===== src/rtl/seven_seg_hex_mux.sv =====
// Time-multiplexed hex 7-segment driver: per-digit scan with in-slot PWM,
// frame-synchronous shadow commit, decimal points, blanking and leading-zero suppression.
module seven_seg_hex_mux #(
  parameter int N_DIGITS       = 4,
  parameter int SCAN_DIV       = 50000,
  parameter int BRIGHT_W       = 4,
  parameter int SEG_ACTIVE_LOW = 1,
  parameter int DIG_ACTIVE_LOW = 1
) (
  input  logic                    clk,
  input  logic                    rst,
  input  logic [4*N_DIGITS-1:0]   value_i,
  input  logic [N_DIGITS-1:0]     dp_i,
  input  logic [N_DIGITS-1:0]     blank_i,
  input  logic                    load_i,
  input  logic                    lz_supp_i,
  input  logic [BRIGHT_W-1:0]     bright_i,
  output logic [6:0]              seg_o,
  output logic                    dp_o,
  output logic [N_DIGITS-1:0]     an_o,
  output logic                    frame_o
);

  localparam int CNT_W  = $clog2(SCAN_DIV);
  localparam int ON_W   = $clog2(SCAN_DIV + 1);
  localparam int IDX_W  = (N_DIGITS > 1) ? $clog2(N_DIGITS) : 1;
  localparam int PROD_W = ON_W + BRIGHT_W;

  logic [CNT_W-1:0]      r_cnt;
  logic [IDX_W-1:0]      r_idx;
  logic [ON_W-1:0]       r_on_cyc;
  logic [4*N_DIGITS-1:0] r_shd_val;
  logic [N_DIGITS-1:0]   r_shd_dp;
  logic [N_DIGITS-1:0]   r_shd_blank;
  logic [4*N_DIGITS-1:0] r_act_val;
  logic [N_DIGITS-1:0]   r_act_dp;
  logic [N_DIGITS-1:0]   r_act_blank;
  logic                  r_pending;
  logic                  r_frame;
  logic [6:0]            r_seg;
  logic                  r_dp;
  logic [N_DIGITS-1:0]   r_an;

  logic                  w_slot_end;
  logic                  w_wrap;
  logic                  w_commit;
  logic [PROD_W-1:0]     w_prod;
  logic [ON_W-1:0]       w_on_cyc;
  logic                  w_in_win;
  logic [3:0]            w_nib;
  logic [N_DIGITS-1:0]   w_supp;
  logic                  w_seg_on;
  logic                  w_dp_on;
  logic [6:0]            w_seg_ah;
  logic [N_DIGITS-1:0]   w_an_ah;

  function automatic logic [6:0] f_decode(input logic [3:0] nib);
    logic [6:0] seg;
    case (nib)
      4'h0: seg = 7'h3F;
      4'h1: seg = 7'h06;
      4'h2: seg = 7'h5B;
      4'h3: seg = 7'h4F;
      4'h4: seg = 7'h66;
      4'h5: seg = 7'h6D;
      4'h6: seg = 7'h7D;
      4'h7: seg = 7'h07;
      4'h8: seg = 7'h7F;
      4'h9: seg = 7'h6F;
      4'hA: seg = 7'h77;
      4'hB: seg = 7'h7C;
      4'hC: seg = 7'h39;
      4'hD: seg = 7'h5E;
      4'hE: seg = 7'h79;
      default: seg = 7'h71;
    endcase
    return seg;
  endfunction

  assign w_slot_end = (r_cnt == CNT_W'(SCAN_DIV - 1));
  assign w_wrap     = w_slot_end && (r_idx == IDX_W'(N_DIGITS - 1));
  assign w_commit   = w_wrap && r_pending;

  // Max product is 2**BRIGHT_W * SCAN_DIV, which always fits in PROD_W bits.
  assign w_prod   = (PROD_W'(bright_i) + PROD_W'(1)) * PROD_W'(SCAN_DIV);
  assign w_on_cyc = ON_W'(w_prod >> BRIGHT_W);

  // cnt==0 is the anti-ghosting dead cycle of every slot.
  assign w_in_win = (r_cnt != '0) && (32'(r_cnt) <= 32'(r_on_cyc));
  assign w_nib    = r_act_val[4*int'(r_idx) +: 4];

  always_comb begin
    w_supp = '0;
    for (int k = 1; k < N_DIGITS; k++) begin
      w_supp[k] = lz_supp_i && ((r_act_val >> (4*k)) == '0);
    end
  end

  // A suppressed digit still enables its anode when only its dp is lit.
  assign w_seg_on = w_in_win && !r_act_blank[r_idx] && !w_supp[r_idx];
  assign w_dp_on  = w_in_win && !r_act_blank[r_idx] && r_act_dp[r_idx];
  assign w_seg_ah = w_seg_on ? f_decode(w_nib) : 7'h00;

  always_comb begin
    w_an_ah        = '0;
    w_an_ah[r_idx] = w_seg_on || w_dp_on;
  end

  always_ff @(posedge clk) begin
    if (rst) begin
      r_cnt       <= '0;
      r_idx       <= '0;
      r_on_cyc    <= '0;
      r_shd_val   <= '0;
      r_shd_dp    <= '0;
      r_shd_blank <= '0;
      r_act_val   <= '0;
      r_act_dp    <= '0;
      r_act_blank <= '0;
      r_pending   <= 1'b0;
      r_frame     <= 1'b0;
    end else begin
      r_cnt <= w_slot_end ? '0 : r_cnt + CNT_W'(1);
      if (w_slot_end) begin
        r_idx <= w_wrap ? '0 : r_idx + IDX_W'(1);
      end
      if (r_cnt == '0) begin
        r_on_cyc <= w_on_cyc;
      end
      r_frame <= w_commit;
      if (w_commit) begin
        r_act_val   <= r_shd_val;
        r_act_dp    <= r_shd_dp;
        r_act_blank <= r_shd_blank;
      end
      // A load on the commit cycle lands in shadow and keeps pending set.
      if (load_i) begin
        r_shd_val   <= value_i;
        r_shd_dp    <= dp_i;
        r_shd_blank <= blank_i;
        r_pending   <= 1'b1;
      end else if (w_commit) begin
        r_pending <= 1'b0;
      end
    end
  end

  always_ff @(posedge clk) begin
    if (rst) begin
      r_seg <= (SEG_ACTIVE_LOW != 0) ? 7'h7F : 7'h00;
      r_dp  <= (SEG_ACTIVE_LOW != 0);
      r_an  <= (DIG_ACTIVE_LOW != 0) ? '1 : '0;
    end else begin
      r_seg <= (SEG_ACTIVE_LOW != 0) ? ~w_seg_ah : w_seg_ah;
      r_dp  <= (SEG_ACTIVE_LOW != 0) ? !w_dp_on : w_dp_on;
      r_an  <= (DIG_ACTIVE_LOW != 0) ? ~w_an_ah : w_an_ah;
    end
  end

  assign seg_o   = r_seg;
  assign dp_o    = r_dp;
  assign an_o    = r_an;
  assign frame_o = r_frame;

endmodule


===== config.mk =====
export PLATFORM = ihp-sg13g2
export DESIGN_NAME = seven_seg_hex_mux
export DESIGN_NICKNAME = d
export VERILOG_FILES = /design/src/rtl/seven_seg_hex_mux.sv
export SDC_FILE = /design/constraint.sdc
export NUM_CORES = 1
export LEC_CHECK = 0
export ABC_AREA = 1
export BUFFER_PORTS_ARGS = -buffer_cell sg13g2_buf_1
export CAP_MARGIN = 25
export CORE_ASPECT_RATIO = 0.8
export CORE_MARGIN = 20
export CORE_UTILIZATION = 64
export DETAILED_ROUTE_END_ITERATION = 8
export PLACE_DENSITY_LB_ADDON = 0.12
export SLEW_MARGIN = 20
export SYNTH_ARGS = -nofsm -noshare
export SYNTH_HDL_FRONTEND = slang
export SYNTH_SLANG_ARGS = --single-unit

===== constraint.sdc =====
create_clock -name clk -period 3.4 [get_ports clk]
set_clock_uncertainty 0.1 [all_clocks]
set_input_delay 0.34 -clock clk [delete_from_list [all_inputs] [get_ports clk]]
set_output_delay 0.34 -clock clk [all_outputs]
set_load 0.02 [all_outputs]

; Word level (Yosys, flattened, before mapping)
; Memory sizes are Yosys's and may differ from the RTL's.
; Index checks and enable logic that the tools add are counted.
[word_totals]
elab_cells = 61
n_memories = 1
register_bits = 96
rom_bits = 112
out_inout_bits = 13
[classes]
n_lt_le_gt_ge = 3
bitwise = 3
n_addsub = 3
multipliers = 1
reduce_logical = 21
mux = 12
n_eq_ne = 2
n_shift = 1
[memory_table]
columns = name, depth, width, read_ports, rd_ports_with_merged_regs, wr, line
row1 = (name not given), 16, 7, 1, 0, 0, 59  ; case (nib)
[ops]
columns = op, count
row1 = 16-bit zero test, 4
row2 = 16-bit by 1-bit adder with 16-bit output (second input constant), 1
row3 = 16-bit equality test (second input constant), 1
row4 = 16-bit less-or-equal comparator, 1
row5 = 5-bit by 12-bit multiplier with 16-bit output (second input constant), 1
row6 = 16-bit nonzero test, 1
row7 = 16-bit by 5-bit variable part select with 4-bit output, 1
row8 = 1-bit logical AND, 10
row9 = 7-bit two-way mux, 1
row10 = 7-bit inverter, 1
row11 = 1-bit binary-select mux with 2-bit select, 3
row12 = 1-bit two-way mux, 6
row13 = 4-bit by 1-bit adder with 5-bit output (second input constant), 1
row14 = 4-bit AND, 1
row15 = 4-bit inverter, 1
row16 = 1-bit zero test, 3
row17 = 2-bit by 3-bit less-than comparator with 1-bit output (second input constant), 1
row18 = 2-bit by 1-bit adder with 2-bit output (second input constant), 1
row19 = 1-bit demux with 2-bit select, 1
row20 = 2-bit equality test (second input constant), 1
row21 = 2-bit by 1-bit greater-or-equal comparator with 1-bit output (second input constant), 1
row22 = 2-bit two-way mux, 1
row23 = 2-bit nonzero test, 1
row24 = 2-bit OR reduction, 1
row25 = 1-bit logical OR, 1

; Logic depth before layout (Yosys ltp)
; Gate-level depths: netlist of run 1.
[logic_depth]
depth_word = 9
ltp_mapped = 16
depth_no_buf = 16

; Worst setup path after synthesis of run 1
; OpenSTA, ideal clock, no wires.
[synth_timing]
path_kind = input -> register
startpoint = in bright_i[2]
endpoint = reg r_on_cyc[8]
t_required_ps = 3162
n_path_buf = 1
path_slack_ps = 1917
arrival_time_ps = 1245
cell_stages = 8
setup_ps = 138
path_cell_list = buf_2 nand3_1 nand2_1 xor2_1 xnor2_1 nor2b_1 nand2_1 a221oi_1
[synth_via]
elab_chain_cells = 2
[synth_rtl]
columns = element, line
row1 = "start, declared", 17  ; input logic [BRIGHT_W-1:0] bright_i,
row2 = 4-bit by 1-bit adder with 5-bit output, 85  ; assign w_prod = (PROD_W'(bright_i) + PROD_W'(1)) * PROD_W'(SCAN_DIV);
row3 = 5-bit by 12-bit multiplier with 16-bit output, 85
row4 = "end signal, assigned", 128  ; r_on_cyc <= w_on_cyc;
row5 = "end, declared", 31  ; logic [ON_W-1:0] r_on_cyc;
; No other way between the ends.
; A chain may end at the register's enable or synchronous reset.

; Worst setup path after layout of run 1
[layout_timing]
startpoint = reg r_cnt[11]
endpoint = reg r_act_blank[0]
[layout_via]
elab_chain_cells = 3
[layout_rtl]
columns = element, line
row1 = "start, declared", 29  ; logic [CNT_W-1:0] r_cnt;
row2 = "start signal, assigned", 123  ; r_cnt <= w_slot_end ? '0 : r_cnt + CNT_W'(1);
row3 = 16-bit equality test, 80  ; assign w_slot_end = (r_cnt == CNT_W'(SCAN_DIV - 1));
row4 = 1-bit logical AND, 81  ; assign w_wrap = w_slot_end && (r_idx == IDX_W'(N_DIGITS - 1));
row5 = 1-bit logical AND, 82  ; assign w_commit = w_wrap && r_pending;
row6 = "end signal, assigned", 134  ; r_act_blank <= r_shd_blank;
row7 = "end, declared", 37  ; logic [N_DIGITS-1:0] r_act_blank;
; No other way between the ends.

==> results by stage, run 1 <==
Clock network:
- Counting along the longest clock path gives a buffer depth of 2.
- The hold buffer count at CTS is 0.
- For the worst-skew pair, the clock arrives at the later sink with an insertion delay of 0.34 ns.
- Clock-pin slew was measured on the worst setup and hold paths at 0.03 ns.
- The CTS H-tree depth is 4.
- The number of instances resized during post-cts repair is 0.
- The post-CTS setup repair buffer count is 0.
- The TritonCTS clock tree is done.
- The number of clock sinks is 95.
- The CTS root buffer is buf_4.
- The clock buffer count from CTS is 17.

Timing:
- The post-route minimum period is 2.037 ns.
- The number of setup violations in the final report is 0.
- Of the available clock period, the critical path in the final layout requires 0.5991.
- The worst max-slew margin expressed relative to the limit is 0.8994.
- The transition time at the pin with the least slew margin is 0.2523 ns.
- Setup repair after global routing left no endpoint under its margin.
- After routing, the total negative slack on setup checks comes to 0 ns.
- Timing would allow up to 490.9 MHz.
- The number of hold violations in the final report is 0.
- The number of max-fanout violations in the final report is 1.
- The final count of pins violating max slew came to 0.

Critical path:
- The critical path data required time is 3.50 ns.
- The worst setup path category is register to register.
- In this run the worst path has a maximum fanout of 8.
- The data arrival time of the critical path is 2.14 ns.
- The number of cells on the worst reg-to-reg path is 12.
- The terminus of the critical flop-to-flop path is r_act_blank[0].
- For flop-to-flop paths, the worst setup slack is 1.36 ns.
- The critical path launch point type is a register.
- The kind of end point of the critical path is a register.
- The worst register-to-register path begins at r_cnt[11].

Place:
- Routability-driven placement finished with a final weighted congestion of 0.5084.
- Once detailed placement completed, the half-perimeter wirelength came to 12470 µm.
- The number of buffers added on ports is 44.
- The instance count after placement with tap cells included is 739.

Status:
- The final reports fail on max-fanout violations.
- The run finished, with violations left.

GRT:
- After global routing the overflow that remains totals 0.
- The largest net degree at the start of global routing is 17.
- The number of antenna violations at the first check in global routing is 0.
- The first-pass GRT wire length is 25120 µm.
- The overall track demand over capacity in global routing is 0.08565.
- The number of global-route vias before repair came to 4208.

Layout:
- The number of fillers in the final layout is 637.
- The fraction of layout instances using a drive strength above 1 is 0.04227.
- The post-route core utilization is 0.7613.
- The total inserted antenna cells is 0.
- Leaving out fill and tap cells, the most frequent cells in the layout are 95 x dfrbpq_1, 95 x tiehi, 80 x nand2_1.
- From synthesis to final layout, the design area changed by 14.70%.
- The sequential cells in the finished layout cover a total of 4654 µm².
- The filler-free cell count of the finished design is 757.
- For this run, the post-layout net count is 790.
- The area of the multi-input gates is 3495 µm².

Floorplan:
- The total number of tap cells is 0.
- The die span in y is 145.5 µm.
- After floorplanning, the core was sized to cover 13420 µm².
- The effective utilization at floorplan is 0.6637.
- In this run the core area contains 27 standard-cell rows.
- From left edge to right edge, the die measures 171.9 µm.
- The floorplan die area is 25020 µm².
- The top-level I/O count is 45.

Drt:
- The routed length on Metal3 is 7546 µm.
- The total iterations of the first detailed-routing run is 4.
- Dividing the detail-routed wire length by the instance count gives 20.52 µm.
- Detailed routing inserted a total of 4235 vias.
- The post-route antenna net violation count is 0.
- The final routed wirelength across all metal layers is 15530 µm.
- After detailed routing, the Metal4 layer carries 374 µm of wire.
- Using the TritonRoute via totals, the vias-per-cell ratio works out to 5.594.
- For this run, design rule violations remaining after detail routing come to 0.
- The number of DRC markers after the initial detailed-route iteration is 291.
- The top routing layer in use is Metal4.
- The detailed router put a total of 7612 µm of wire on Metal2.

Yosys:
- The number of distinct standard cells referenced by the synthesized netlist is 31.
- The post-synthesis area per instance is 14.90 µm².
- After synthesis, the largest family of logic cells by area is simple AND/OR/NAND/NOR gates.
- The netlist area before placement is 8909 µm².
- The share of the Yosys chip area taken by registers is 0.5224.
- Of the total synthesized cell area, the portion taken by XOR and XNOR cells is 0.008147.
- The prevailing post-synth register cell is dfrbpq_1.
- For this run, the number of Yosys warnings is 1.
- Of the total synthesized cell area, the portion taken by AND, OR, NAND and NOR gates is 0.2108.
- The fraction of the mapped netlist area in compound gates is 0.1733.
- After synthesis the netlist holds a flip-flop and latch count of 95.
- The share of synthesized area spent on multiplexers is 0.
- Synthesis handed over a netlist of 598 instances.

Power and ir drop:
- The power density relative to cell area is 232.0 nW/µm².
- The leakage power is 242.6 nW.
- IR analysis of the VDD net gives a maximum drop of 3.674 mV.

Min path:
- The worst min-delay path startpoint is load_i.
- The type of the worst min-delay path is input port to register.
- The worst hold path passes through 3 cells.
- The path with the worst hold slack has its endpoint at r_pending.

Run:
- The reported max-cap violation count is 0.
stage by stage:
step | area, µm² | total power [mW] | hold WS [ns] | setup WS [ns]
after floorplan | 9591 | 1.711 | 0.1687 | 1.917
after global placement | 9821 | 1.758 | 0.1818 | 1.530
after detailed placement | 9821 | 1.764 | 0.1842 | 1.415
after CTS | 10220 | 2.378 | 0.07623 | 1.394
after global routing | 10220 | 2.447 | 0.06477 | 1.211
final | 10220 | 2.371 | 0.07925 | 1.363
kinds of logic after synthesis:
group,after synthesis
simple gates,223
compound gates,166
buf+inv,108
flops,95
xor+xnor,5
other cells,1
state kept, by name, indices dropped and copies added, names as in the netlist, 2 cells and up:
name,cells
an_o,4
r_act_blank,4
r_act_dp,4
r_act_val,16
r_cnt,16
r_idx,2
r_on_cyc,15
r_shd_blank,4
r_shd_dp,4
r_shd_val,16
seg_o,7
power by group:
part / switching [mW] / internal (mW)
sequential: 0.0169 / 1.56
clock: 0.263 / 0.356
combinational: 0.119 / 0.0575
total: 0.400 / 1.97
synthesized netlist by cell type (4+ instances only):
| master | number | area (µm²) |
|---|---|---|
| dfrbpq_1 | 95 | 4654 |
| nand2_1 | 80 | 580.6 |
| inv_1 | 78 | 424.6 |
| a21oi_1 | 77 | 698.5 |
| o21ai_1 | 74 | 671.3 |
| nor2_1 | 51 | 370.1 |
| nor3_1 | 26 | 235.9 |
| buf_1 | 18 | 130.6 |
| nand3_1 | 15 | 136.1 |
| nand4_1 | 13 | 141.5 |
| a22oi_1 | 12 | 130.2 |
| nand2b_1 | 7 | 63.50 |
| buf_8 | 6 | 141.5 |
| nor2b_1 | 6 | 54.43 |
| and2_1 | 5 | 45.36 |
| nand2_2 | 4 | 43.55 |
| nor4_1 | 4 | 43.55 |
| xnor2_1 | 4 | 58.06 |
how the worst max path moves through the flow:
stage | start | endpoint | cells after the start
after floorplan | bright_i[2] | r_on_cyc[8] | 8
after global placement | r_cnt[13] | r_act_dp[3] | 12
after detailed placement | r_cnt[11] | r_act_blank[0] | 12
after CTS | r_cnt[11] | r_act_blank[0] | 12
after global routing | r_cnt[11] | r_act_blank[0] | 12
final | r_cnt[11] | r_act_blank[0] | 12
critical path: stages, from the launching register on:
cell and delay [ns]:
dfrbpq_1 0.19, inv_1 0.09, nand4_1 0.22, nor3_1 0.14, nand3_1 0.16, nor2_1 0.14, nand2_1 0.11, nor2b_2 0.11
buf_1 0.15, buf_1 0.17, buf_1 0.18, o21ai_1 0.09, a21oi_1 0.08
per-layer routing:
layer	track usage	up-vias
Metal2	0.1945	1857
Metal3	0.1513	100
Metal4	0.0005372	0
Metal1	-	2278
Metal5	0	-
cell type report:
cell class	instances	area share
clock buffers	17	0.03835
flip-flops and latches	95	0.4554
tie cells	95	0.06747
multi-input cells	394	0.3420
inverters	80	0.04297
repair buffers	75	0.05327
clock inverters	1	0.0005327
Note: power is estimated with default switching activity, not from simulation.
==> run 2: changes to the inputs <==
- CORE_UTILIZATION: 64 -> 59
- clock period: 3.4 -> 1.92 ns (I/O delays scaled with it)
==> run 2 against run 1 <==
Against the previous run: the flow still finishes with violations (max-fanout violations); final cell count grew 4.4%; worst hold slack worse by 0.059 ns; total power rose by 79%; routed wire length grew 5.7%; combinational power rose by 97%; global-route usage rose by 0.14 points.
==> results by stage, run 2 (same netlist as run 1, synthesis figures left out) <==
Clock network:
- The post-CTS clock slew at the launch and capture registers of the worst setup and hold paths is 0.03 ns (about the same).
- The deepest clock path buffer count was 2 (unchanged).
- The number of clock sinks came to 95 (unchanged).
- The CTS H-tree depth was 4 (unchanged).
- The CTS root buffer is buf_4.
- TritonCTS built the clock tree.
- The clock buffer count from CTS is 17 (unchanged).
- The latest clock arrival within the worst-skew pair is 0.33 ns (about the same).

Drt:
- The via count came to 4444 (+4.9%).
- The total iterations of the first detailed-routing run is 4 (unchanged).
- The remaining routing DRC violations came to 0 (unchanged).
- The post-route antenna net violation count is 0 (unchanged).
- The per-cell routed wire length is 20.78 µm (+1.3%).
- The number of DRC markers after the initial detailed-route iteration is 218 (-25%).
- The number of vias per cell is 5.625 (+0.55%).
- The final routed wirelength across all metal layers was 16420 µm (+5.7%).

Timing:
- The number of hold violations in the final report is 0 (unchanged).
- The final critical-path setup slack came to 0.1986 ns (-1.164 ns).
- The post-route minimum period is 1.721 ns (-0.3157 ns).
- The setup TNS is 0 ns (unchanged).
- The worst max-slew margin expressed relative to the limit is 0.8926 (-0.006752).
- The timing-limited maximum frequency is 580.9 MHz (+18%).
- The final critical-path share of the clock period is 0.8965 (+0.2974).
- The final count of pins violating max slew is 0 (unchanged).
- The transition time at the pin with the least slew margin was 0.2692 ns (+0.01693 ns).
- Setup repair after global routing left no endpoint under its margin.
- The number of max-fanout violations in the final report was 1 (unchanged).
- The number of setup violations in the final report is 0 (unchanged).

Layout:
- The largest registers in the layout are r_act_val: 16 flops, r_cnt: 16 flops, r_shd_val: 16 flops.
- The area overhead of the layout relative to synthesis is 20.41%.
- In the layout the commonest cells are 95 x dfrbpq_1, 95 x tiehi, 80 x nand2_1.
- The net count reported at finish is 823 (+4.2%).
- The fraction of layout instances using a drive strength above 1 is 0.04557 (+0.003297).
- The total inserted antenna cells was 0 (unchanged).

Critical path:
- The maximum fanout along the worst path is 8 (unchanged).
- The critical path data required time is 2.03 ns (-1.47 ns).
- The register-to-register setup slack is 0.20 ns (-1.16 ns).
- The kind of end point of the critical path is a register.
- The worst setup path is of the register to register kind.
- The data arrival time of the critical path is 1.83 ns (-0.31 ns).
- The critical path launch point type is a register.

Place:
- The final weighted congestion in routability-driven placement is 0.5104 (+0.39%).
- The number of buffers added on ports came to 44 (unchanged).
- The HPWL after detailed placement is 12740 µm (+2.1%).
- The placement-stage worst setup slack is 0.1013 ns (-1.314 ns).

GRT:
- The number of global-route vias before repair is 4507 (+7.1%).
- The Metal4 demand-to-capacity share in global routing came to 0.001051 (+0.0005139).
- The Metal3 global-route usage is 0.1498 (-0.001495).
- The first-pass GRT wire length is 26780 µm (+6.6%).
- After global routing, the most crowded layer is Metal2.
- The overall track demand over capacity in global routing is 0.08708 (+0.001422).
- The total global routing overflow is 0 (unchanged).
- The number of antenna violations at the first check in global routing came to 0 (unchanged).
- The largest net degree at the start of global routing was 17 (unchanged).
- The Metal2 demand-to-capacity share in global routing is 0.2039 (+0.009440).

Floorplan:
- The top-level I/O count is 45 (unchanged).
- The die span in y is 149.9 µm (+3.0%).
- The effective utilization at floorplan was 0.6153 (-0.04840).
- The number of rows created at floorplan is 28 (+3.7%).
- The core outline area is 14480 µm² (+7.9%).
- The total number of tap cells came to 0 (unchanged).
- The overall die width is 177.4 µm (+3.2%).
- The floorplan die area came to 26590 µm² (+6.3%).

Min path:
- The min-delay analysis places its worst path in the category input port to register.

Run:
- The reported max-cap violation count came to 0 (unchanged).

Power and ir drop:
- The leakage power is 294.8 nW (+21%).
- The highest ir drop seen on vdd came to 5.925 mV (+61%).
- The power density relative to cell area is 395.9 nW/µm² (+71%).

Status:
- The run finished, with violations left.
- The final reports fail on max-fanout violations.
==> run 2: worst max-delay path: stages (launching register included) <==
cell and delay [ns]:
dfrbpq_1 0.23, nand2_2 0.08, nor2_2 0.10, nand2_2 0.11, inv_1 0.08, nand3_1 0.13
nor2_1 0.13, nand2_1 0.10, nor2b_2 0.09, buf_4 0.14, buf_1 0.13, o21ai_1 0.09
a21oi_1 0.08
==> run 2: metrics by stage <==
step | util | hold WS (ns) | instance area (µm²) | instances | total power, mW
after detailed placement | 0.6832 | 0.1856 | 9892 | 744 | 3.127
final | 0.7409 | 0.02006 | 10730 | 790 | 4.247
after global placement | 0.6832 | 0.1806 | 9892 | 744 | 3.117
after floorplan | - | 0.1687 | 9591 | 692 | 3.030
after global routing | 0.7409 | 0.01507 | 10730 | 790 | 4.380
after CTS | 0.7388 | 0.0004445 | 10700 | 787 | 4.261
==> run 2: per-layer routing <==
layer	vias to the layer above	wire length (µm)
Metal1	2359	-
Metal2	1956	7901
Metal3	127	7914
Metal4	2	570
Metal5	-	33
==> run 2: area by class of cell <==
class,count,area (µm²)
tie,95,689.5
clock inverter,1,5.443
inverter,80,439.1
clock buffer,17,391.9
multi-input combinational,394,3495
timing repair buffer,108,1052
sequential,95,4654
fill,663,3752
==> run 2: worst paths after layout <==
kind,endpoint,cells past startpoint,start
hold / removal,frame_o,2,rst
setup / recovery,r_act_val[2],12,r_cnt[1]
hold reg to reg,r_act_val[3],2,r_shd_val[3]
setup reg to reg,r_act_val[2],12,r_cnt[1]
==> run 2: repair_timing <==
action / in CTS / in global routing
hold buffers: 25 / 0
resized for setup: 0 / 1
endpoints found under the setup margin: 0 / 6
hold endpoints to repair: 25 / 0
setup buffers: 0 / 3
==> run 2: where the power goes <==
| group | internal, mW | switching, mW |
|---|---|---|
| clock network | 0.630 | 0.477 |
| logic | 0.130 | 0.219 |
| registers | 2.76 | 0.0314 |
| total | 3.52 | 0.727 |
==> run 3: changes to the inputs <==
- CORE_UTILIZATION: 59 -> 45
==> run 3 against run 2 <==
Against the previous run: the flow still finishes with violations (max-fanout violations); combinational power down 2%; largest cell class unchanged; flip-flop and latch count unchanged; critical path depth down 1; routed wire length down 1.9%; total power up 17%; worst setup slack better by 0.0015 ns.
==> results by stage, run 3 (same netlist as run 1, synthesis figures left out) <==
Critical path:
- The count of buffering cells on the critical path with inverters included was 3 (unchanged).
- The maximum fanout along the worst path is 8 (unchanged).
- The signal on the critical path passes through inv_1, nand4_1, nor3_1, nand3_1, nor2_1, nand2_1, nor2b_2, buf_4, buf_8, o21ai_1, a21oi_1.
- The slowest stage of the critical path is the nand4_1 cell.
- STA classifies the critical path startpoint as a register.
- The data arrival time of the critical path is 1.79 ns (-0.04 ns).
- The critical path data required time is 1.99 ns (-0.04 ns).
- The delay of the slowest cell on the worst path is 0.20 ns (-0.03 ns).
- The family of cells with the greatest summed delay on the critical path is simple AND/OR/NAND/NOR gates.
- The kind of end point of the critical path is a register.
- The critical path in this run is classified as register to register.

Drt:
- The routed length on Metal3 is 8276 µm (+4.6%).
- The final routed wirelength across all metal layers came to 16110 µm (-1.9%).
- The number of DRC markers after the initial detailed-route iteration is 243 (+11%).
- The post-route antenna net violation count is 0 (unchanged).
- The per-cell routed wire length is 20.39 µm (-1.9%).
- The remaining routing DRC violations was 0 (unchanged).
- The total iterations of the first detailed-routing run is 5 (+1).
- After detailed routing, no signal wire sits above Metal5.
- The via count is 4322 (-2.7%).
- The routed length on Metal2 is 7555 µm (-4.4%).
- The number of vias per cell is 5.471 (-2.7%).
- The wire length on Metal4 was 225 µm (-61%).

Layout:
- The area of the multi-input gates is 3495 µm² (unchanged).
- The final instance area was 11070 µm² (+3.2%).
- The net count reported at finish is 823 (unchanged).
- The area overhead of the layout relative to synthesis is 24.24%.
- Leaving out fill and tap cells, the most frequent cells in the layout are 95 x dfrbpq_1, 95 x tiehi, 80 x nand2_1, 80 x buf_1, 79 x inv_1.
- The filler-free cell count of the finished design is 790 (unchanged).
- The fraction of layout instances using a drive strength above 1 came to 0.04937 (+0.003797).
- The combined flip-flop and latch cell area is 4654 µm² (unchanged).
- The total inserted antenna cells is 0 (unchanged).
- The number of fillers in the final layout is 1041 (+57%).
- The largest registers in the layout are r_act_val: 16 flops, r_cnt: 16 flops, r_shd_val: 16 flops.

Timing:
- Setup repair after global routing left no endpoint under its margin.
- The number of max-fanout violations in the final report came to 1 (unchanged).
- The setup TNS is 0 ns (unchanged).
- The transition time at the pin with the least slew margin is 0.2620 ns (-0.007192 ns).
- The post-route minimum period is 1.720 ns (-0.001505 ns).
- The number of hold violations in the final report is 0 (unchanged).
- The final critical-path share of the clock period is 0.8958 (about the same).
- The worst max-slew margin expressed relative to the limit is 0.8955 (+0.002868).
- The final count of pins violating max slew is 0 (unchanged).
- The number of setup violations in the final report is 0 (unchanged).
- The timing-limited maximum frequency is 581.4 MHz (about the same).

Floorplan:
- The effective utilization at floorplan is 0.4692 (-0.1461).
- The top-level I/O count came to 45 (unchanged).
- The floorplan die area came to 32720 µm² (+23%).
- The die span in y is 165.8 µm (+11%).
- The overall die width is 197.3 µm (+11%).
- The number of rows created at floorplan is 32 (+14%).
- The core outline area came to 18990 µm² (+31%).
- The total number of tap cells is 0 (unchanged).

GRT:
- The first-pass GRT wire length was 26360 µm (-1.6%).
- The largest net degree at the start of global routing came to 17 (unchanged).
- The number of global-route vias before repair is 4465 (-0.93%).
- The total global routing overflow came to 0 (unchanged).
- The overall track demand over capacity in global routing is 0.06839 (-0.01869).
- The number of antenna violations at the first check in global routing is 0 (unchanged).

Place:
- The final weighted congestion in routability-driven placement was 0.4897 (-4.1%).
- The HPWL after detailed placement is 12760 µm (+0.16%).
- The number of buffers added on ports came to 44 (unchanged).
- The placement-stage cell area came to 9932 µm² (+0.40%).
- The instance count after placement with tap cells included came to 746 (+0.27%).

Min path:
- The type of the worst min-delay path is input port to register.

Power and ir drop:
- The leakage power came to 554.0 nW (+88%).
- The power density relative to cell area came to 448.5 nW/µm² (+13%).
- The highest ir drop seen on vdd is 15.32 mV (+160%).

Clock network:
- TritonCTS built the clock tree.
- The latest clock arrival within the worst-skew pair is 0.30 ns (-0.03 ns).
- The number of clock sinks is 95 (unchanged).
- The clock buffer count from CTS came to 17 (unchanged).
- The deepest clock path buffer count was 2 (unchanged).
- The post-CTS clock slew at the launch and capture registers of the worst setup and hold paths was 0.03 ns (about the same).
- In this run the clock root is driven by a buf_8.
- The CTS H-tree depth is 4 (unchanged).

Run:
- The reported max-cap violation count came to 0 (unchanged).

Status:
- The run finished, with violations left.
- The checks that failed: max-fanout violations.
[run 3: worst min-delay path, delay by kind of cell]
family / cells / cell delay (ns)
buf+inv: 1 / 0.05
compound gates: 2 / 0.13
[run 3: worst paths after layout]
kind                             startpoint     endpoint  slack [ns]  cells past startpoint
worst min register to register  r_shd_dp[2]  r_act_dp[2]        0.19                      2
worst min-delay path                dp_i[3]  r_shd_dp[3]        0.01                      3
worst max register to register    r_cnt[13]  r_act_dp[3]        0.20                     11
worst max-delay path              r_cnt[13]  r_act_dp[3]        0.20                     11
[run 3: repair_timing]
action / 4_1_cts / 5_1_grt
endpoints found under the setup margin: 0 / 9
setup buffers: 0 / 5
hold buffers: 21 / 0
hold endpoints to repair: 21 / 0
gates resized for setup: 0 / 1
[run 3: area by class of cell]
class,instances,share of cell area
tie,95,0.06230
timing repair buffer,108,0.09361
clock inverter,1,0.0004918
multi-input combinational,394,0.3157
sequential,95,0.4205
clock buffer,17,0.06771
inverter,80,0.03967
[run 3: power by group]
part           switching [mW]  total [mW]  internal [mW]
registers              0.0286        2.79           2.76
logic                   0.215       0.342          0.127
clock network           0.581        1.83           1.25
total                   0.824        4.96           4.14
[run 3: per-stage QoR]
step | worst slack (ns) | power, mW | hold slack [ns] | utilization
CTS | 0.1705 | 5.000 | 0.0003908 | 0.5809
finish | 0.2001 | 4.963 | 0.01210 | 0.5830
global route | 0.01586 | 5.127 | 0.007296 | 0.5830
floorplan | 0.5253 | 3.030 | 0.1687 | -
detailed placement | 0.1800 | 3.128 | 0.1877 | 0.5231
global placement | 0.2124 | 3.121 | 0.1833 | 0.5231
[run 3: per-layer routing]
layer   track usage  vias to the layer above
Metal3       0.1263                       58
Metal5            0                        -
Metal1            -                     2359
Metal2       0.1490                     1899
Metal4            0                        6
